File: src/rtl/ram_arbiter_pkg.sv
// Shared constants and types for the two-requester RAM arbiter.
// Latency: n/a (declarations only).
// Backpressure: n/a (declarations only).
package ram_arbiter_pkg;

  localparam int REQ_NUM = 2;

  localparam logic REQ_ID_0 = 1'b0;
  localparam logic REQ_ID_1 = 1'b1;

  // One slot of the response shift register: which requester issued it and
  // whether it expects read data back.
  typedef struct packed {
    logic valid;
    logic is_read;
    logic id;
  } rsp_stage_t;

endpackage

File: src/rtl/ram_arbiter_grant.sv
// One-hot grant between two requesters; round-robin when RAM_ARBITER_RR_EN is defined, else fixed priority to requester 0.
// Latency: combinational grant from valid bits and the registered last-granted pointer.
// Backpressure: grant is held at zero while reset is high; a grant is always an accepted handshake.
module ram_arbiter_grant
  import ram_arbiter_pkg::*;
(
  input  logic               clk,
  input  logic               reset,
  input  logic [REQ_NUM-1:0] valid,
  output logic [REQ_NUM-1:0] grant
);

`ifdef RAM_ARBITER_RR_EN
  logic last_id;

  // Tie goes to the requester that was not granted most recently.
  always_comb begin
    grant = '0;
    if (!reset) begin
      if (valid[0] && valid[1]) begin
        grant = (last_id == REQ_ID_1) ? 2'b01 : 2'b10;
      end else begin
        grant = valid;
      end
    end
  end

  // Pointer moves only when a handshake actually completes.
  always_ff @(posedge clk) begin
    if (reset) begin
      last_id <= REQ_ID_1;
    end else if (|grant) begin
      last_id <= grant[1];
    end
  end
`else
  // Only the round-robin pointer needs the clock.
  logic unused_clk;
  assign unused_clk = clk;

  // Requester 0 always wins a tie; requester 1 may starve.
  always_comb begin
    grant = '0;
    if (!reset) begin
      if (valid[0] && valid[1]) begin
        grant = 2'b01;
      end else begin
        grant = valid;
      end
    end
  end
`endif

endmodule

File: src/rtl/ram_arbiter.sv
// Two-requester front end for one single-port synchronous RAM (RR tie-break under RAM_ARBITER_RR_EN, fixed priority otherwise).
// Latency: command driven 1 cycle after acceptance, read data returned 3 cycles after acceptance.
// Backpressure: at most one req_ready per cycle; responses cannot be stalled.
module ram_arbiter
  import ram_arbiter_pkg::*;
#(
  parameter int DEPTH = 4,
  parameter int WIDTH = 8
) (
  input  logic             clk,
  input  logic             reset,
  input  logic             req_valid_0,
  input  logic             req_valid_1,
  output logic             req_ready_0,
  output logic             req_ready_1,
  input  logic             req_wr_0,
  input  logic             req_wr_1,
  input  logic [DEPTH-1:0] req_addr_0,
  input  logic [DEPTH-1:0] req_addr_1,
  input  logic [WIDTH-1:0] req_wdata_0,
  input  logic [WIDTH-1:0] req_wdata_1,
  output logic             rsp_valid_0,
  output logic             rsp_valid_1,
  output logic [WIDTH-1:0] rsp_rdata_0,
  output logic [WIDTH-1:0] rsp_rdata_1,
  output logic             ram_enable,
  output logic             ram_wr_en,
  output logic [DEPTH-1:0] ram_address,
  output logic [WIDTH-1:0] ram_data_in,
  input  logic [WIDTH-1:0] ram_data_out,
  output logic             busy
);

  logic [REQ_NUM-1:0] req_valid;
  logic [REQ_NUM-1:0] grant;
  logic               acc;
  logic               sel_id;
  logic               sel_wr;
  logic [DEPTH-1:0]   sel_addr;
  logic [WIDTH-1:0]   sel_wdata;
  rsp_stage_t         stage_1;
  rsp_stage_t         stage_2;

  assign req_valid = {req_valid_1, req_valid_0};

  ram_arbiter_grant u_grant (
    .clk   (clk),
    .reset (reset),
    .valid (req_valid),
    .grant (grant)
  );

  assign req_ready_0 = grant[0];
  assign req_ready_1 = grant[1];

  // Select the fields of whichever request is accepted this cycle.
  always_comb begin
    acc       = |grant;
    sel_id    = grant[1];
    sel_wr    = sel_id ? req_wr_1    : req_wr_0;
    sel_addr  = sel_id ? req_addr_1  : req_addr_0;
    sel_wdata = sel_id ? req_wdata_1 : req_wdata_0;
  end

  // Command register: one RAM access per accepted request, idle otherwise.
  always_ff @(posedge clk) begin
    if (reset) begin
      ram_enable  <= 1'b0;
      ram_wr_en   <= 1'b0;
      ram_address <= '0;
      ram_data_in <= '0;
    end else begin
      ram_enable <= acc;
      ram_wr_en  <= acc & sel_wr;
      if (acc) begin
        ram_address <= sel_addr;
        ram_data_in <= sel_wdata;
      end
    end
  end

  // Track each issued command until the RAM's read data is available.
  always_ff @(posedge clk) begin
    if (reset) begin
      stage_1 <= '0;
      stage_2 <= '0;
    end else begin
      stage_1 <= '{valid: acc, is_read: acc & ~sel_wr, id: sel_id};
      stage_2 <= stage_1;
    end
  end

  // Register read data toward the issuing requester; data holds between reads.
  always_ff @(posedge clk) begin
    if (reset) begin
      rsp_valid_0 <= 1'b0;
      rsp_valid_1 <= 1'b0;
      rsp_rdata_0 <= '0;
      rsp_rdata_1 <= '0;
    end else begin
      rsp_valid_0 <= stage_2.valid & stage_2.is_read & (stage_2.id == REQ_ID_0);
      rsp_valid_1 <= stage_2.valid & stage_2.is_read & (stage_2.id == REQ_ID_1);
      if (stage_2.valid && stage_2.is_read && stage_2.id == REQ_ID_0) begin
        rsp_rdata_0 <= ram_data_out;
      end
      if (stage_2.valid && stage_2.is_read && stage_2.id == REQ_ID_1) begin
        rsp_rdata_1 <= ram_data_out;
      end
    end
  end

  assign busy = ram_enable | stage_1.valid | stage_2.valid;

endmodule

File: config.mk
export PLATFORM = asap7
export DESIGN_NAME = ram_arbiter
export DESIGN_NICKNAME = d
export VERILOG_FILES = /design/src/rtl/ram_arbiter_pkg.sv /design/src/rtl/ram_arbiter_grant.sv /design/src/rtl/ram_arbiter.sv
export SDC_FILE = /design/constraint.sdc
export NUM_CORES = 1
export LEC_CHECK = 0
export ABC_AREA = 1
export BUFFER_PORTS_ARGS = -buffer_cell BUFx4_ASAP7_75t_R
export CORE_UTILIZATION = 45
export CORNER = BC
export CTS_BUF_LIST = BUFx16f_ASAP7_75t_R
export DETAILED_ROUTE_END_ITERATION = 10
export GPL_ROUTABILITY_DRIVEN = 1
export PLACE_DENSITY = 0.74
export SLEW_MARGIN = 5
export SYNTH_ARGS = -nofsm -noshare
export SYNTH_HDL_FRONTEND = slang
export SYNTH_SLANG_ARGS = --single-unit
File: constraint.sdc
# times in ps, capacitances in fF
create_clock -name clk -period 300 [get_ports clk]
set_input_delay 15 -clock clk [delete_from_list [all_inputs] [get_ports clk]]
set_output_delay 15 -clock clk [all_outputs]
set_load 1 [all_outputs]
File: asap7_excerpts/config.mk
# Some lines of asap7/config.mk
# The design's config.mk overrides what is set with ?=.
export DONT_USE_CELLS          = *x1p*_ASAP7* *xp*_ASAP7*
export DONT_USE_CELLS          += SDF* ICG*
export MIN_ROUTING_LAYER       ?= M2
export MIN_CLK_ROUTING_LAYER   ?= M4
export MAX_ROUTING_LAYER       ?= M7
File: asap7_excerpts/tech.lef
# Some lines of asap7/lef/asap7_tech_1x_201209.lef
LAYER M1
  TYPE ROUTING ;
  DIRECTION VERTICAL ;
  PITCH 0.036 ;
  WIDTH 0.018 ;
END M1
LAYER M2
  TYPE ROUTING ;
  DIRECTION HORIZONTAL ;
  WIDTH 0.018 ;
  PITCH 0.045 0.036 ;
END M2
LAYER M3
  TYPE ROUTING ;
  DIRECTION VERTICAL ;
  PITCH 0.036 ;
  WIDTH 0.018 ;
END M3
LAYER M4
  TYPE ROUTING ;
  DIRECTION HORIZONTAL ;
  PITCH 0.048 ;
  WIDTH 0.024 ;
END M4
LAYER M5
  TYPE ROUTING ;
  DIRECTION VERTICAL ;
  PITCH 0.048 ;
  WIDTH 0.024 ;
END M5
LAYER M6
  TYPE ROUTING ;
  DIRECTION HORIZONTAL ;
  PITCH 0.064 ;
  WIDTH 0.032 ;
END M6
LAYER M7
  TYPE ROUTING ;
  DIRECTION VERTICAL ;
  PITCH 0.064 ;
  WIDTH 0.032 ;
  TYPE ROUTING ;
  DIRECTION VERTICAL ;
END M7
# Some lines of asap7/lef/asap7sc7p5t_28_R_1x_220121a.lef
SITE asap7sc7p5t
  CLASS CORE ;
  SIZE 0.054 BY 0.270 ;
END asap7sc7p5t
File: asap7_excerpts/setRC.tcl
# Some lines of asap7/setRC.tcl
# Resistance in kohm and capacitance in fF, per um of wire. Final timing uses extracted values instead.
set_layer_rc -layer M2 -resistance 4.62311E-02 -capacitance 1.84542E-01
set_layer_rc -layer M3 -resistance 3.63251E-02 -capacitance 1.53955E-01
set_layer_rc -layer M4 -resistance 2.03083E-02 -capacitance 1.89434E-01
set_layer_rc -layer M5 -resistance 1.93005E-02 -capacitance 1.71593E-01
set_layer_rc -layer M6 -resistance 1.18619E-02 -capacitance 1.76146E-01
set_layer_rc -layer M7 -resistance 1.25311E-02 -capacitance 1.47030E-01
set_wire_rc -signal -resistance 3.23151E-02 -capacitance 1.73323E-01
set_wire_rc -clock -resistance 5.13971E-02 -capacitance 1.44549E-01
File: asap7_excerpts/cells.lib
/* Excerpt of the cell library that the flow read, with its values unchanged. Cells: for some kinds
   of gate, the type with the most instances after synthesis of the first run. Some cells of the
   worst setup path after layout of the first run are included. Delay tables are given for some arcs
   of that path, cut to the rows and columns near its slews and loads. Where several tables fit an
   arc's edges, the slowest sets its delay; tables that set no delay on this path are left out. All
   files have the units and conditions of the first. Other cells, attributes and tables are omitted.
   */
/* asap7/lib/NLDM/asap7sc7p5t_AO_RVT_FF_nldm_211120.lib.gz */
library (asap7sc7p5t_AO_RVT_FF_nldm_211120) {
  delay_model : table_lookup;
  capacitive_load_unit (1,ff);
  leakage_power_unit : "1pW";
  time_unit : "1ps";
  voltage_unit : "1V";
  nom_temperature : 0;
  nom_voltage : 0.77;
  operating_conditions (PVT_0P77V_0C) {
    process : 1;
    temperature : 0;
    voltage : 0.77;
  }
  cell (AOI21x1_ASAP7_75t_R) {
    area : 0.11664;
    leakage_power () {
      value : 80.7926;
    }
    pin (Y) {
      direction : output;
      function : "(!A1 * !B) + (!A2 * !B)";
    }
    pin (A1) {
      direction : input;
      capacitance : 1.23979;
      rise_capacitance : 1.22328;
      fall_capacitance : 1.23979;
    }
    pin (A2) {
      direction : input;
      capacitance : 1.08977;
      rise_capacitance : 1.08884;
      fall_capacitance : 1.08977;
    }
    pin (B) {
      direction : input;
      capacitance : 1.24162;
      rise_capacitance : 1.24162;
      fall_capacitance : 1.23913;
    }
  }
}
/* asap7/lib/NLDM/asap7sc7p5t_INVBUF_RVT_FF_nldm_220122.lib.gz */
library (asap7sc7p5t_INVBUF_RVT_FF_nldm_211120) {
  lu_table_template (delay_template_7x7_x1) {
    variable_1 : input_net_transition;
    variable_2 : total_output_net_capacitance;
  }
  cell (BUFx4_ASAP7_75t_R) {
    area : 0.10206;
    pin (Y) {
      direction : output;
      function : "A";
      timing () {
        related_pin : "A";
        timing_sense : positive_unate;
        timing_type : combinational;
        cell_fall (delay_template_7x7_x1) {
          index_1 ("5, 10");
          index_2 ("11.52, 23.04, 46.08");
          values ( \
            "25.7711, 33.1743, 46.9534", \
            "27.3391, 34.754, 48.5328" \
          );
        }
      }
    }
    pin (A) {
      direction : input;
      capacitance : 0.581966;
      rise_capacitance : 0.581966;
      fall_capacitance : 0.581489;
    }
  }
  cell (INVx1_ASAP7_75t_R) {
    area : 0.04374;
    leakage_power () {
      value : 32.6162;
    }
    pin (Y) {
      direction : output;
      function : "!A";
    }
    pin (A) {
      direction : input;
      capacitance : 0.683716;
      rise_capacitance : 0.683678;
      fall_capacitance : 0.683716;
    }
  }
  cell (INVx3_ASAP7_75t_R) {
    area : 0.0729;
    pin (Y) {
      direction : output;
      function : "!A";
      timing () {
        related_pin : "A";
        timing_sense : negative_unate;
        timing_type : combinational;
        cell_rise (delay_template_7x7_x1) {
          index_1 ("80, 160");
          index_2 ("2.88, 5.76, 11.52");
          values ( \
            "17.0005, 23.4641, 32.9358", \
            "23.2924, 31.8372, 44.9038" \
          );
        }
      }
    }
    pin (A) {
      direction : input;
      capacitance : 1.95945;
      rise_capacitance : 1.95867;
      fall_capacitance : 1.95945;
    }
  }
}
/* asap7/lib/NLDM/asap7sc7p5t_OA_RVT_FF_nldm_211120.lib.gz */
library (asap7sc7p5t_OA_RVT_FF_nldm_211120) {
  lu_table_template (delay_template_7x7_x1) {
    variable_1 : input_net_transition;
    variable_2 : total_output_net_capacitance;
  }
  cell (OAI21x1_ASAP7_75t_R) {
    area : 0.11664;
    leakage_power () {
      value : 91.5746;
    }
    pin (Y) {
      direction : output;
      function : "(!A1 * !A2) + (!B)";
      timing () {
        related_pin : "A2";
        timing_sense : negative_unate;
        timing_type : combinational;
        cell_rise (delay_template_7x7_x1) {
          index_1 ("5, 10, 20, 40");
          index_2 ("0.72, 1.44");
          values ( \
            "7.62249, 9.5004", \
            "8.79694, 10.7015", \
            "10.6223, 12.7978", \
            "13.2696, 15.9262" \
          );
        }
      }
      timing () {
        related_pin : "B";
        timing_sense : negative_unate;
        timing_type : combinational;
        when : "(!A1 * A2)";
        cell_fall (delay_template_7x7_x1) {
          index_1 ("10, 20, 40, 80");
          index_2 ("0.72, 1.44, 2.88, 5.76, 11.52, 23.04");
          values ( \
            "7.78411, 9.36725, 12.2977, 18.1639, 29.6751, 52.5956", \
            "9.66994, 11.7389, 15.2334, 21.1872, 32.652, 55.5896", \
            "12.1052, 14.8063, 19.3571, 26.8192, 38.8282, 61.7045", \
            "15.1958, 18.5703, 24.6103, 34.2527, 49.8587, 74.4561" \
          );
        }
      }
    }
    pin (A1) {
      direction : input;
      capacitance : 1.23921;
      rise_capacitance : 1.23921;
      fall_capacitance : 1.22492;
    }
    pin (A2) {
      direction : input;
      capacitance : 1.07892;
      rise_capacitance : 1.07761;
      fall_capacitance : 1.07892;
    }
    pin (B) {
      direction : input;
      capacitance : 1.37889;
      rise_capacitance : 1.37827;
      fall_capacitance : 1.37889;
    }
  }
}
/* asap7/lib/NLDM/asap7sc7p5t_SIMPLE_RVT_FF_nldm_211120.lib.gz */
library (asap7sc7p5t_SIMPLE_RVT_FF_nldm_250407) {
  cell (NOR2x1_ASAP7_75t_R) {
    area : 0.08748;
    cell_leakage_power : 45.8729;
    leakage_power () {
      value : 45.8729;
    }
    pin (Y) {
      direction : output;
      function : "(!A * !B)";
    }
    pin (A) {
      direction : input;
      capacitance : 1.08944;
      rise_capacitance : 1.05275;
      fall_capacitance : 1.08944;
    }
    pin (B) {
      direction : input;
      capacitance : 1.10419;
      rise_capacitance : 1.10419;
      fall_capacitance : 1.10223;
    }
  }
}
/* asap7/lib/NLDM/asap7sc7p5t_SEQ_RVT_FF_nldm_220123.lib */
library (asap7sc7p5t_SEQ_RVT_FF_nldm_220123) {
  cell (DFFHQNx1_ASAP7_75t_R) {
    area : 0.2916;
    leakage_power () {
      value : 150.698;
    }
    pin (QN) {
      direction : output;
      function : "IQN";
    }
    pin (CLK) {
      direction : input;
      capacitance : 0.52201;
      rise_capacitance : 0.517449;
      fall_capacitance : 0.52201;
    }
    pin (D) {
      direction : input;
      capacitance : 0.62135;
      rise_capacitance : 0.62135;
      fall_capacitance : 0.619256;
    }
    ff (IQN,IQNN) {
      clocked_on : "CLK";
      next_state : "!D";
    }
  }
}
# After elaboration in Yosys (flattened, before gate mapping)
# Cells that the tools add are included.
# word_totals
regBits	37
inputBits	38
output_inout_bits	35
wordCells	31
# classes
muxes	5
n_bitwise	8
n_reduce_logical	5
# ops
op	count
$mux 8	1
$and 1x1->1	5
$logic_and 1x1->1	4
$mux 2	2
$mux 4	1
$not 1->1	2
$reduce_or 2->1	1
$mux 1	1
$or 1x1->1	1

# Depth between registers and ports, before layout
# Gate-level depths: netlist of the first run.
# logic_depth
word_depth	6
ltp_mapped	6
ltp_nobuf	5

# Cells and area by module
# Synthesis of the first run repeated with hierarchy kept, for this count alone.
# hier_totals
cells_unflattened	231
hier_area_um2	29.422
# by_module_without_submodules
mod	n_inst	cells_each	area_per_inst_um2	seq_area_each_um2
ram_arbiter	1	227	29.058	10.789
ram_arbiter_grant	1	4	0.364	0.000

# Worst setup path before layout of the first run
# Ideal clock, no wire load.
# synth_timing
path_type	register -> register
from	register stage_2[2] (netlist bit)
to	register rsp_rdata_0[6]
arrival_ps	119.7
required_time_ps	285.0
path_slack_ps	165.3
path_stages_with_launch	6
cell_sequence	DFFHQNx1 > NOR2x2 > NAND2x2 > BUFx6f > OAI21x1 > AOI21x1
# synth_via
elab_chain_len	2
# synth_lines
item	line_no	rtl
start: declaration	ram_arbiter.sv:42	rsp_stage_t stage_2;
start signal: assignment	ram_arbiter.sv:89	stage_2 <= stage_1;
$logic_and 1x1->1 (2 in a row)	ram_arbiter.sv:103	if (stage_2.valid && stage_2.is_read && stage_2.id == REQ_ID_0) begin
end signal: assignment	ram_arbiter.sv:104	rsp_rdata_0 <= ram_data_out;
end: declaration	ram_arbiter.sv:24	output logic [WIDTH-1:0] rsp_rdata_0,
# No other way between the ends.
# A chain may end at the register's enable or synchronous reset.

# Final worst setup path of the first run
# layout_timing
from	input port reset
to	register ram_data_in[2]
# layout_via
elab_chain_len	2
# layout_lines
item	line_no	rtl
start: declaration	ram_arbiter.sv:11	input logic reset,
$mux 2	ram_arbiter_grant.sv:44	if (!reset) begin
$mux 8 or $reduce_or 2->1 (tied branches)	ram_arbiter.sv:62, ram_arbiter.sv:58	
end signal: assignment	ram_arbiter.sv:77	ram_data_in <= sel_wdata;
end: declaration	ram_arbiter.sv:29	output logic [WIDTH-1:0] ram_data_in,
# Several ways; a longest one is shown, not always the timed one.

# The excerpt's cells in the synthesized netlist of the first run
# synth_cells_by_type
cell_type	count	total_area_um2
INVx1	43	1.881
DFFHQNx1	37	10.789
OAI21x1	30	3.499
AOI21x1	22	2.566
NOR2x1	16	1.400
INVx3	1	0.073
other types (13)	46	5.103
total	195	25.311

# Worst setup path after layout of the first run, arc by arc
# With extracted wires. A load is pins plus wire; the timer also models wire resistance, so a delay can differ from the table's value at that load.
# layout_path_start
path_type	input -> register
input_arrival_ps	15.0
# layout_arcs
cell_type	arc	edges	input_wire_delay_ps	in_slew_ps	fanout	output_load_fF	arc_delay_ps	out_arrival_ps
BUFx4	A -> Y	fall -> fall	0.0	0.1	13	20.84	27.9	43.0
INVx8	A -> Y	fall -> rise	4.8	37.7	18	26.00	21.5	69.2
OAI21x1	B -> Y	rise -> fall	0.7	30.9	12	17.09	46.1	116.0
INVx3	A -> Y	fall -> rise	0.6	85.2	4	5.04	22.3	138.9
OAI21x1	B -> Y	rise -> fall	0.2	28.4	1	1.20	12.2	151.3
OAI21x1	A2 -> Y	fall -> rise	0.1	14.8	1	0.75	9.8	161.2
# layout_capture
arrival_ps	161.2
required_time_ps	319.0
path_slack_ps	157.7

==> results of run 1 <==
-- state kept, by name, indices dropped and copies added (netlist names) --
name         cells
stage_2          3
rsp_rdata_0      8
rsp_valid_0      1
stage_1          3
ram_address      4
ram_wr_en        1
ram_data_in      8
rsp_rdata_1      8
rsp_valid_1      1
-- through the flow --
stage | total power (uW) | hold WS (ps) | utilization, % | worst slack (ps)
6_report | 502 | 4.02 | 63.9 | 158
5_1_grt | 515 | 4.58 | 63.9 | 152
4_1_cts | 505 | 4.09 | 63.9 | 158
3_5_place_dp | 278 | 33.4 | 60.7 | 124
3_3_place_gp | 278 | 33.0 | 60.7 | 126
2_1_floorplan | 247 | 17.2 | - | 165
-- layer usage --
layer,share of wire [%],vias up
M6,0,0
M4,17,26
M3,39,104
M1,-,737
M5,4.9,0
M7,0,-
M2,39,836
-- worst reg2reg max path: cells and delay by family, from the launching register on --
family,cells,stage delay [ps]
flops,1,45
simple gates,2,52
compound gates,2,30
-- layout by cell type, fill, tap and decap left out, drive strengths merged --
| cell | instances |
|---|---|
| AND3 | 1 |
| AO21 | 11 |
| NOR2 | 18 |
| AO31 | 2 |
| AOI21 | 22 |
| INV | 50 |
| DFFHQN | 37 |
| OR4 | 1 |
| BUF | 77 |
| NOR3 | 2 |
| OAI21 | 30 |
| NAND2 | 14 |
-- final timing paths --
| path | slack [ps] | cells past startpoint | end |
|---|---|---|---|
| worst min-delay path | 4 | 3 | ram_data_in[1] |
| worst max-delay path | 158 | 6 | ram_data_in[2] |
| worst max register to register | 161 | 4 | rsp_rdata_1[0] |
| worst min register to register | 32 | 1 | stage_2[0] |
-- power by group through the flow --
stage | Clock, uW | Combinational [uW] | Sequential [uW]
2_1_floorplan | 0 | 43.3 | 203
3_3_place_gp | 0 | 74.3 | 204
3_5_place_dp | 0 | 74.4 | 204
4_1_cts | 231 | 74.6 | 200
5_1_grt | 237 | 77.5 | 200
6_report | 229 | 73.9 | 200
-- area by class of cell --
type                            instances  area [um2]
Fill cell                             303        19.6
Timing Repair Buffer                   72        7.35
Clock buffer                            5        1.60
Inverter                               47        2.22
Clock inverter                          3       0.131
Sequential cell                        37        10.8
Tap cell                               54        1.57
Multi-Input combinational cell        101        11.0
-- cell families after synthesis --
logic type | Yosys count | share of synthesized area, %
compound gates | 65 | 29.6
flops | 37 | 42.6
buf+inv | 57 | 13.8
simple gates | 36 | 14.0
==> key figures, run 1 <==
Floorplan
  – FP Rows: 27
  – Die width: 9.50 um
  – I/O pin count: 73
  – Starting Density: 46.6%
  – Die height: 9.50 um
  – Die footprint: 90.2 um2
  – CORE AREA: 54.3 um2

CTS
  – Worst-Skew Late Latency: 31 ps
  – CTS Hold Bufs: 0
  – Post-CTS sizing: 0
  – CTS max path bufs: 2
  – Number of setup buffers added after CTS: 0
  – CTS Buf Count: 5
  – Root Driver: BUFx16f
  – CTS tree: done
  – Htree depth: 2
  – Clk sinks: 37
  – Worst-path clk slew: 8 ps

Worst hold path
  – Min-delay src: req_wdata_1[1]
  – HP Class: in2reg

Global routing
  – M3 GRT Util: 10.1%
  – First-pass GRT wire length: 710 um
  – Grt M4 use: 5.83%
  – Overflow after GRT: 0
  – All-layer global routing usage: 6.26%
  – Vias in the first global route: 1,689
  – Largest net degree at the start of global routing: 20
  – GR peak layer: M2
  – M2 GRT Util: 12.8%

Setup path
  – Critical-path cell list: BUFx4, INVx8, OAI21x1, INVx3, OAI21x1, OAI21x1
  – Critical path type: in2reg
  – Largest delay share family, worst path: buffers and inverters
  – Critical Path Fanout Max: 18
  – Crit path DAT: 161 ps
  – Most frequent CP cell: OAI21x1
  – Crit. End Element: flop
  – FF-to-FF Start: stage_2[2]
  – Worst Setup SP: reset
  – Worst path max stage delay: 46 ps
  – Crit-path slowest cell: OAI21x1
  – Startpoint types: primary input
  – Buf/Inv on CP: 3
  – WP data required: 319 ps

Drt
  – DRC viols: 0
  – WL/cell: 1.34 um
  – First-iteration detailed-routing DRC count: 24
  – First-pass DRT Iterations: 4
  – Post-route ant nets: 0
  – Total Wirelength: 427 um
  – DRT M2 WL: 168 um
  – Avg Vias per Cell: 5.34
  – WL M3: 165 um
  – DR WL M4: 72 um
  – Routed vias: 1,703

Logic synthesis
  – Post-Syn Area per Cell: 0.130 um2
  – Post-Synthesis Cells: 195
  – Post-synth top cells: 43 x INVx1, 37 x DFFHQNx1, 30 x OAI21x1
  – Unique cell type count in the Yosys netlist: 19
  – Synth top area cells: DFFHQNx1 43%, OAI21x1 14%, AOI21x1 10%
  – Top FF cell, synth: DFFHQNx1
  – Synth Warn #: 1
  – Area leader, netlist: DFFHQNx1
  – Top-count cell post-synth: INVx1
  – Syn Std Cell Area: 25.3 um2
  – Share of the synthesized area in the top cell type: 42.6%
  – Ys async rst share: 0%
  – Post-synthesis net count: 233
  – Synth Register Bits: 37
  – Seq/Total Area, Yosys: 42.6%

STA
  – Clk_skew: 1.58 ps
  – Setup TNS: 0 ps
  – Number of setup violations in the final report: 0
  – Relative slew slack: 65.9%
  – Slew Viols, Final: 0
  – Slew @ Worst Pin: 109 ps
  – Fmax: 7.03 GHz
  – RSZ-0062 raised after global routing: false
  – Final Cycle Share: 47.4%
  – Period minus WS final: 142 ps
  – Final hold vios: 0

Job
  – Max_cap viols: 0

Pwr
  – Net switching power: 114 uW
  – Int Pwr: 388 uW
  – Worst vdd rail ir drop: 4.24 mV
  – Share of total power in the clock network: 45.5%
  – Comb pwr share: 14.7%
  – Sequential power share: 39.8%
  – Pwr Density: 14,500 mW/mm2
  – Switch share: 22.7%
  – Pleak: 0.0199 uW

Finish
  – Fraction of layout cells with a size suffix above 1: 32.8%
  – Fin area: 34.7 um2
  – Area growth syn-to-layout: 37.1%
  – Layout Cells excl Fill: 319
  – Ant diodes: 0
  – Final #Nets: 302

Place
  – DPL Wire Length: 349 um
  – GPL Wtd Cong: 0.526
  – DP Cell Count: 311
  – Placed Area: 33.0 um2
  – I/O Buffers: 72

Outcome
  – Status: finished clean
No activity file was read; power rests on OpenSTA's default activity.
==> run 2, diff against run 1 <==
Clock period 300 ps to 140 ps, I/O delays scaled along.
==> key figures, run 2 (same netlist as run 1, synthesis figures left out) <==
Drt
  – Post-route ant nets: 0 (unchanged)
  – WL M3: 207 um (was 165 um)
  – First-iteration detailed-routing DRC count: 9 (was 24)
  – DRC viols: 0 (unchanged)
  – WL/cell: 1.34 um (about the same)
  – Max Used Layer: M5 (unchanged)
  – Avg Vias per Cell: 5.17 (was 5.34)
  – DR WL M4: 76 um (was 72 um)
  – First-pass DRT Iterations: 3 (was 4)
  – Total Wirelength: 465 um (was 427 um)
  – DRT M2 WL: 161 um (was 168 um)
  – Routed vias: 1,798 (was 1,703)

Pwr
  – Worst vdd rail ir drop: 9.33 mV (was 4.24 mV)
  – Pwr Density: 29,500 mW/mm2 (was 14,500 mW/mm2)
  – Pleak: 0.0221 uW (was 0.0199 uW)

Place
  – DP Cell Count: 322 (was 311)
  – GPL Wtd Cong: 0.515 (was 0.526)
  – DPL Wire Length: 375 um (was 349 um)
  – I/O Buffers: 72 (unchanged)

Finish
  – Final core utilization: 68.3% (was 63.9%)
  – Area growth syn-to-layout: 46.5% (was 37.1%)
  – Layout Cells excl Fill: 348 (was 319)
  – Final #Nets: 332 (was 302)
  – Top Registers: ram_data_in (8), rsp_rdata_0 (8), rsp_rdata_1 (8) (unchanged)
  – Commonest non-fill, non-tap cells in the layout: 72 x BUFx4, 44 x INVx1, 37 x DFFHQNx1 (was 72 x BUFx4, 46 x INVx1, 37 x DFFHQNx1)
  – Ant diodes: 0 (unchanged)
  – Commonest non-fill, non-tap cell in the layout: BUFx4 (unchanged)
  – Fraction of layout cells with a size suffix above 1: 40.1% (was 32.8%)

Setup path
  – Crit path DAT: 152 ps (was 161 ps)
  – Worst reg2reg setup slack: 7 ps (was 161 ps)
  – Startpoint types: flop (was primary input)
  – WP data required: 159 ps (was 319 ps)
  – Crit. End Element: flop (unchanged)
  – Critical Path Fanout Max: 15 (was 18)
  – Critical path type: reg2reg (was in2reg)
  – Worst R2R End: rsp_rdata_1[7] (was rsp_rdata_1[0])
  – R2r worst-path depth: 4 (unchanged)
  – FF-to-FF Start: stage_2[2] (unchanged)

STA
  – Final Cycle Share: 95.1%
  – RSZ-0062 raised after global routing: false (unchanged)
  – Clk_skew: 1.98 ps (was 1.58 ps)
  – Relative slew slack: 81.5% (was 65.9%)
  – Slew @ Worst Pin: 59.2 ps (was 109 ps)
  – Period minus WS final: 133 ps
  – Slew Viols, Final: 0 (unchanged)
  – Fmax: 7.51 GHz
  – Number of setup violations in the final report: 0 (unchanged)
  – Setup TNS: 0 ps (unchanged)
  – Final hold vios: 0 (unchanged)

Floorplan
  – FP Rows: 27 (unchanged)
  – Die footprint: 90.2 um2 (unchanged)
  – Die height: 9.50 um (unchanged)
  – CORE AREA: 54.3 um2 (unchanged)
  – Starting Density: 46.6% (unchanged)
  – Die width: 9.50 um (unchanged)
  – I/O pin count: 73 (unchanged)

CTS
  – CTS Buf Count: 5 (unchanged)
  – Post-CTS sizing: 0 (unchanged)
  – CTS max path bufs: 2 (unchanged)
  – Clk sinks: 37 (unchanged)
  – Root Driver: BUFx16f (unchanged)
  – CTS tree: done (unchanged)
  – Htree depth: 2 (unchanged)
  – Worst-path clk slew: 8 ps (about the same)
  – Worst-Skew Late Latency: 31 ps (about the same)

Worst hold path
  – HP Class: in2reg (unchanged)
  – Hold Path Depth: 4 (was 3)
  – Hold Path End: ram_data_in[7] (was ram_data_in[1])
  – Min-delay src: req_wdata_0[7] (was req_wdata_1[1])

Job
  – Max_cap viols: 0 (unchanged)

Global routing
  – Vias in the first global route: 1,866 (was 1,689)
  – Overflow after GRT: 0 (unchanged)
  – All-layer global routing usage: 6.95% (was 6.26%)
  – First-pass GRT wire length: 805 um (was 710 um)
  – Largest net degree at the start of global routing: 17 (was 20)

Outcome
  – Status: finished clean (unchanged)
-- run 2: area by class of cell --
| cell class | count | area (um2) |
|---|---|---|
| Clock buffer | 5 | 1.60 |
| Clock inverter | 2 | 0.102 |
| Fill cell | 295 | 17.2 |
| Inverter | 47 | 2.22 |
| Multi-Input combinational cell | 101 | 11.0 |
| Sequential cell | 37 | 10.8 |
| Tap cell | 54 | 1.57 |
| Timing Repair Buffer | 102 | 9.75 |
-- run 2: worst max path at each step --
| stage | startpoint | end | slack [ps] | depth (start not counted) |
|---|---|---|---|---|
| final | stage_2[2] | rsp_rdata_1[7] | 7 | 4 |
| after detailed placement | stage_2[2] | rsp_rdata_1[2] | 5 | 4 |
| after floorplan | stage_2[2] | rsp_rdata_0[6] | 5 | 5 |
| after CTS | stage_2[2] | rsp_rdata_1[1] | 7 | 4 |
| after global routing | stage_2[2] | rsp_rdata_1[7] | 1 | 4 |
| after global placement | stage_2[2] | rsp_rdata_1[3] | 9 | 4 |
-- run 2: timing repair --
action | in CTS | in global routing
hold endpoints to repair | 24 | 0
setup buffers | 0 | 0
hold buffers | 19 | 0
-- run 2: stage by stage --
step                      hold WS, ps  instance area, um2  total power [uW]  worst slack (ps)
after floorplan                  9.21                25.3               529              5.32
after global placement           26.6                34.0               601              8.69
after detailed placement         26.8                34.0               602              4.54
after CTS                        3.65                37.1              1100              6.90
after global routing             4.07                37.1              1120              1.13
final                            3.95                37.1              1090              6.91
-- run 2: power by group --
group          total, uW  internal [uW]  switching (uW)  leakage, uW
registers            428            420            7.66      0.00601
clock network        487            328             159      0.00168
logic                177           96.6            80.7       0.0144
total               1090            845             247       0.0221
-- run 2: worst max-delay path, cell delays in order, from the launching register on --
cell	delay, ps
DFFHQNx1	45
NOR2x2	16
NAND2x2	32
OAI21x1	13
AOI21x1	11
-- run 2: per-layer routing --
metal	vias up	global-route usage, %
M1	796	-
M2	879	13.0
M3	94	13.0
M4	29	5.97
M5	0	2.30
M6	0	0
M7	-	0
==> run 3, diff against run 2 <==
Settings changed: CAP_MARGIN set to 5.
Clock period 140 ps to 146 ps, I/O delays scaled along.
==> key figures, run 3 (same netlist as run 1, synthesis figures left out) <==
Outcome
  – Status: finished clean (unchanged)

Global routing
  – Overflow after GRT: 0 (unchanged)
  – All-layer global routing usage: 6.75% (was 6.95%)
  – Largest net degree at the start of global routing: 17 (unchanged)
  – First-pass GRT wire length: 767 um (was 805 um)
  – Vias in the first global route: 1,806 (was 1,866)

Place
  – GPL Wtd Cong: 0.516 (was 0.515)
  – DP Cell Count: 320 (was 322)
  – I/O Buffers: 72 (unchanged)
  – DPL Wire Length: 365 um (was 375 um)
  – DP Worst Slack: 8.22 ps (was 4.54 ps)

STA
  – Period minus WS final: 134 ps (was 133 ps)
  – Clk_skew: 1.82 ps (was 1.98 ps)
  – Slew @ Worst Pin: 64.0 ps (was 59.2 ps)
  – Final hold vios: 0 (unchanged)
  – Fmax: 7.44 GHz (was 7.51 GHz)
  – Final Cycle Share: 92.0% (was 95.1%)
  – RSZ-0062 raised after global routing: false (unchanged)
  – Setup TNS: 0 ps (unchanged)
  – Worst setup margin: 11.6 ps (was 6.91 ps)
  – Relative slew slack: 80.0% (was 81.5%)
  – Number of setup violations in the final report: 0 (unchanged)
  – Slew Viols, Final: 0 (unchanged)

Pwr
  – Pwr Density: 28,300 mW/mm2 (was 29,500 mW/mm2)
  – Worst vdd rail ir drop: 8.02 mV (was 9.33 mV)
  – Pleak: 0.0219 uW (was 0.0221 uW)

Finish
  – Area growth syn-to-layout: 46.0% (was 46.5%)
  – Fill cells: 275 (was 295)
  – Commonest non-fill, non-tap cells in the layout: 72 x BUFx4, 44 x INVx1, 37 x DFFHQNx1 (unchanged)
  – Final #Nets: 330 (was 332)
  – Commonest non-fill, non-tap cell in the layout: BUFx4 (unchanged)
  – Layout Cells excl Fill: 346 (was 348)
  – Top Registers: ram_data_in (8), rsp_rdata_0 (8), rsp_rdata_1 (8) (unchanged)
  – Fraction of layout cells with a size suffix above 1: 39.7% (was 40.1%)
  – Ant diodes: 0 (unchanged)

Drt
  – Post-route ant nets: 0 (unchanged)
  – Total Wirelength: 450 um (was 465 um)
  – First-iteration detailed-routing DRC count: 10 (was 9)
  – Avg Vias per Cell: 5.16 (was 5.17)
  – WL/cell: 1.30 um (was 1.34 um)
  – First-pass DRT Iterations: 2 (was 3)
  – DRC viols: 0 (unchanged)
  – Routed vias: 1,784 (was 1,798)

Setup path
  – Critical-path cell list: NOR2x2, NAND2x2, BUFx3, AOI21x1 (was NOR2x2, NAND2x2, OAI21x1, AOI21x1)
  – Worst path max stage delay: 44 ps (was 45 ps)
  – WP data required: 165 ps (was 159 ps)
  – Worst reg2reg setup slack: 12 ps (was 7 ps)
  – Crit-path slowest cell: DFFHQNx1 (unchanged)
  – Crit. End Element: flop (unchanged)
  – Critical Path Fanout Max: 16 (was 15)
  – CP endpoint: rsp_rdata_1[3] (was rsp_rdata_1[7])
  – Worst Setup SP: stage_2[2] (unchanged)
  – Critical path type: reg2reg (unchanged)
  – Crit path DAT: 154 ps (was 152 ps)
  – Startpoint types: flop (unchanged)
  – FF-to-FF Start: stage_2[2] (unchanged)
  – Worst R2R End: rsp_rdata_1[3] (was rsp_rdata_1[7])
  – R2r worst-path depth: 4 (unchanged)

CTS
  – CTS max path bufs: 2 (unchanged)
  – Clk sinks: 37 (unchanged)
  – Htree depth: 2 (unchanged)
  – Root Driver: BUFx16f (unchanged)
  – CTS tree: done (unchanged)
  – Post-CTS sizing: 0 (unchanged)
  – Worst-Skew Late Latency: 31 ps (about the same)
  – CTS Buf Count: 5 (unchanged)
  – Worst-path clk slew: 8 ps (about the same)

Floorplan
  – FP Rows: 27 (unchanged)
  – I/O pin count: 73 (unchanged)
  – CORE AREA: 54.3 um2 (unchanged)
  – Die footprint: 90.2 um2 (unchanged)
  – Die width: 9.50 um (unchanged)
  – Starting Density: 46.6% (unchanged)
  – Die height: 9.50 um (unchanged)

Job
  – Max_cap viols: 0 (unchanged)

Worst hold path
  – HP Class: in2reg (unchanged)
-- run 3: cell types whose count changed in the layout (fill, tap and decap cells not counted) --
cell / before / now
BUFx6f: 1 / 2
BUFx3: 10 / 7
-- run 3: per-stage QoR --
stage	total power, uW	hold slack [ps]	util, %	instance area, um2
after detailed placement	577	27.2	62.3	33.9
final	1050	4.27	68.0	37.0
after global placement	576	26.9	62.3	33.9
after global routing	1070	4.96	68.0	37.0
after floorplan	507	9.51	-	25.3
after CTS	1050	3.66	68.0	37.0
-- run 3: how the worst min path moves through the flow --
stage | depth (start not counted) | endpoint | slack, ps | from
floorplan | 2 | rsp_rdata_0[0] | 10 | ram_data_out[0]
global placement | 2 | stage_1[0] | 27 | req_valid_0
detailed placement | 2 | stage_1[0] | 27 | req_valid_0
CTS | 4 | ram_data_in[7] | 4 | req_wdata_0[7]
global route | 3 | stage_1[0] | 5 | req_valid_1
finish | 4 | ram_data_in[7] | 4 | req_wdata_0[7]
-- run 3: area by class of cell --
cell class,count,area [um2],share of cell area (%)
inverters,47,2.22,6.00
repair buffers,100,9.64,26.1
flip-flops and latches,37,10.8,29.2
clock inverters,2,0.102,0.276
multi-input cells,101,11.0,29.9
clock buffers,5,1.60,4.34
well taps,54,1.57,4.26
-- run 3: report_power, final --
group,switching [uW],internal (uW),leakage (uW),total [uW]
Combinational,76.5,92.3,0.0142,169
Sequential,7.31,403,0.00601,410
Clock,154,315,0.00168,469
Total,238,810,0.0219,1050
-- run 3: per-layer routing --
layer | part of all wire (%) | up-vias | GRT usage [%] | wire, um
M5 | 4.7 | 0 | 2.74 | 21
M7 | 0 | - | 0 | 0
M2 | 36 | 858 | 13.1 | 163
M6 | 0 | 0 | 0 | 0
M4 | 17 | 26 | 5.79 | 78
M3 | 42 | 108 | 11.8 | 187
M1 | - | 792 | - | -
-- run 3: what timing repair did --
action,in CTS,in global routing
hold buffers,19,0
endpoints found under the hold margin,24,0
setup buffers,0,0
-- run 3: worst max-delay path: cells and delay by family (launching register included) --
kind | cells | cell delay (ps)
flip-flops | 1 | 44
AND/OR/NAND/NOR | 2 | 43
buffers and inverters | 1 | 24
AO/OA/AOI/OAI | 1 | 9
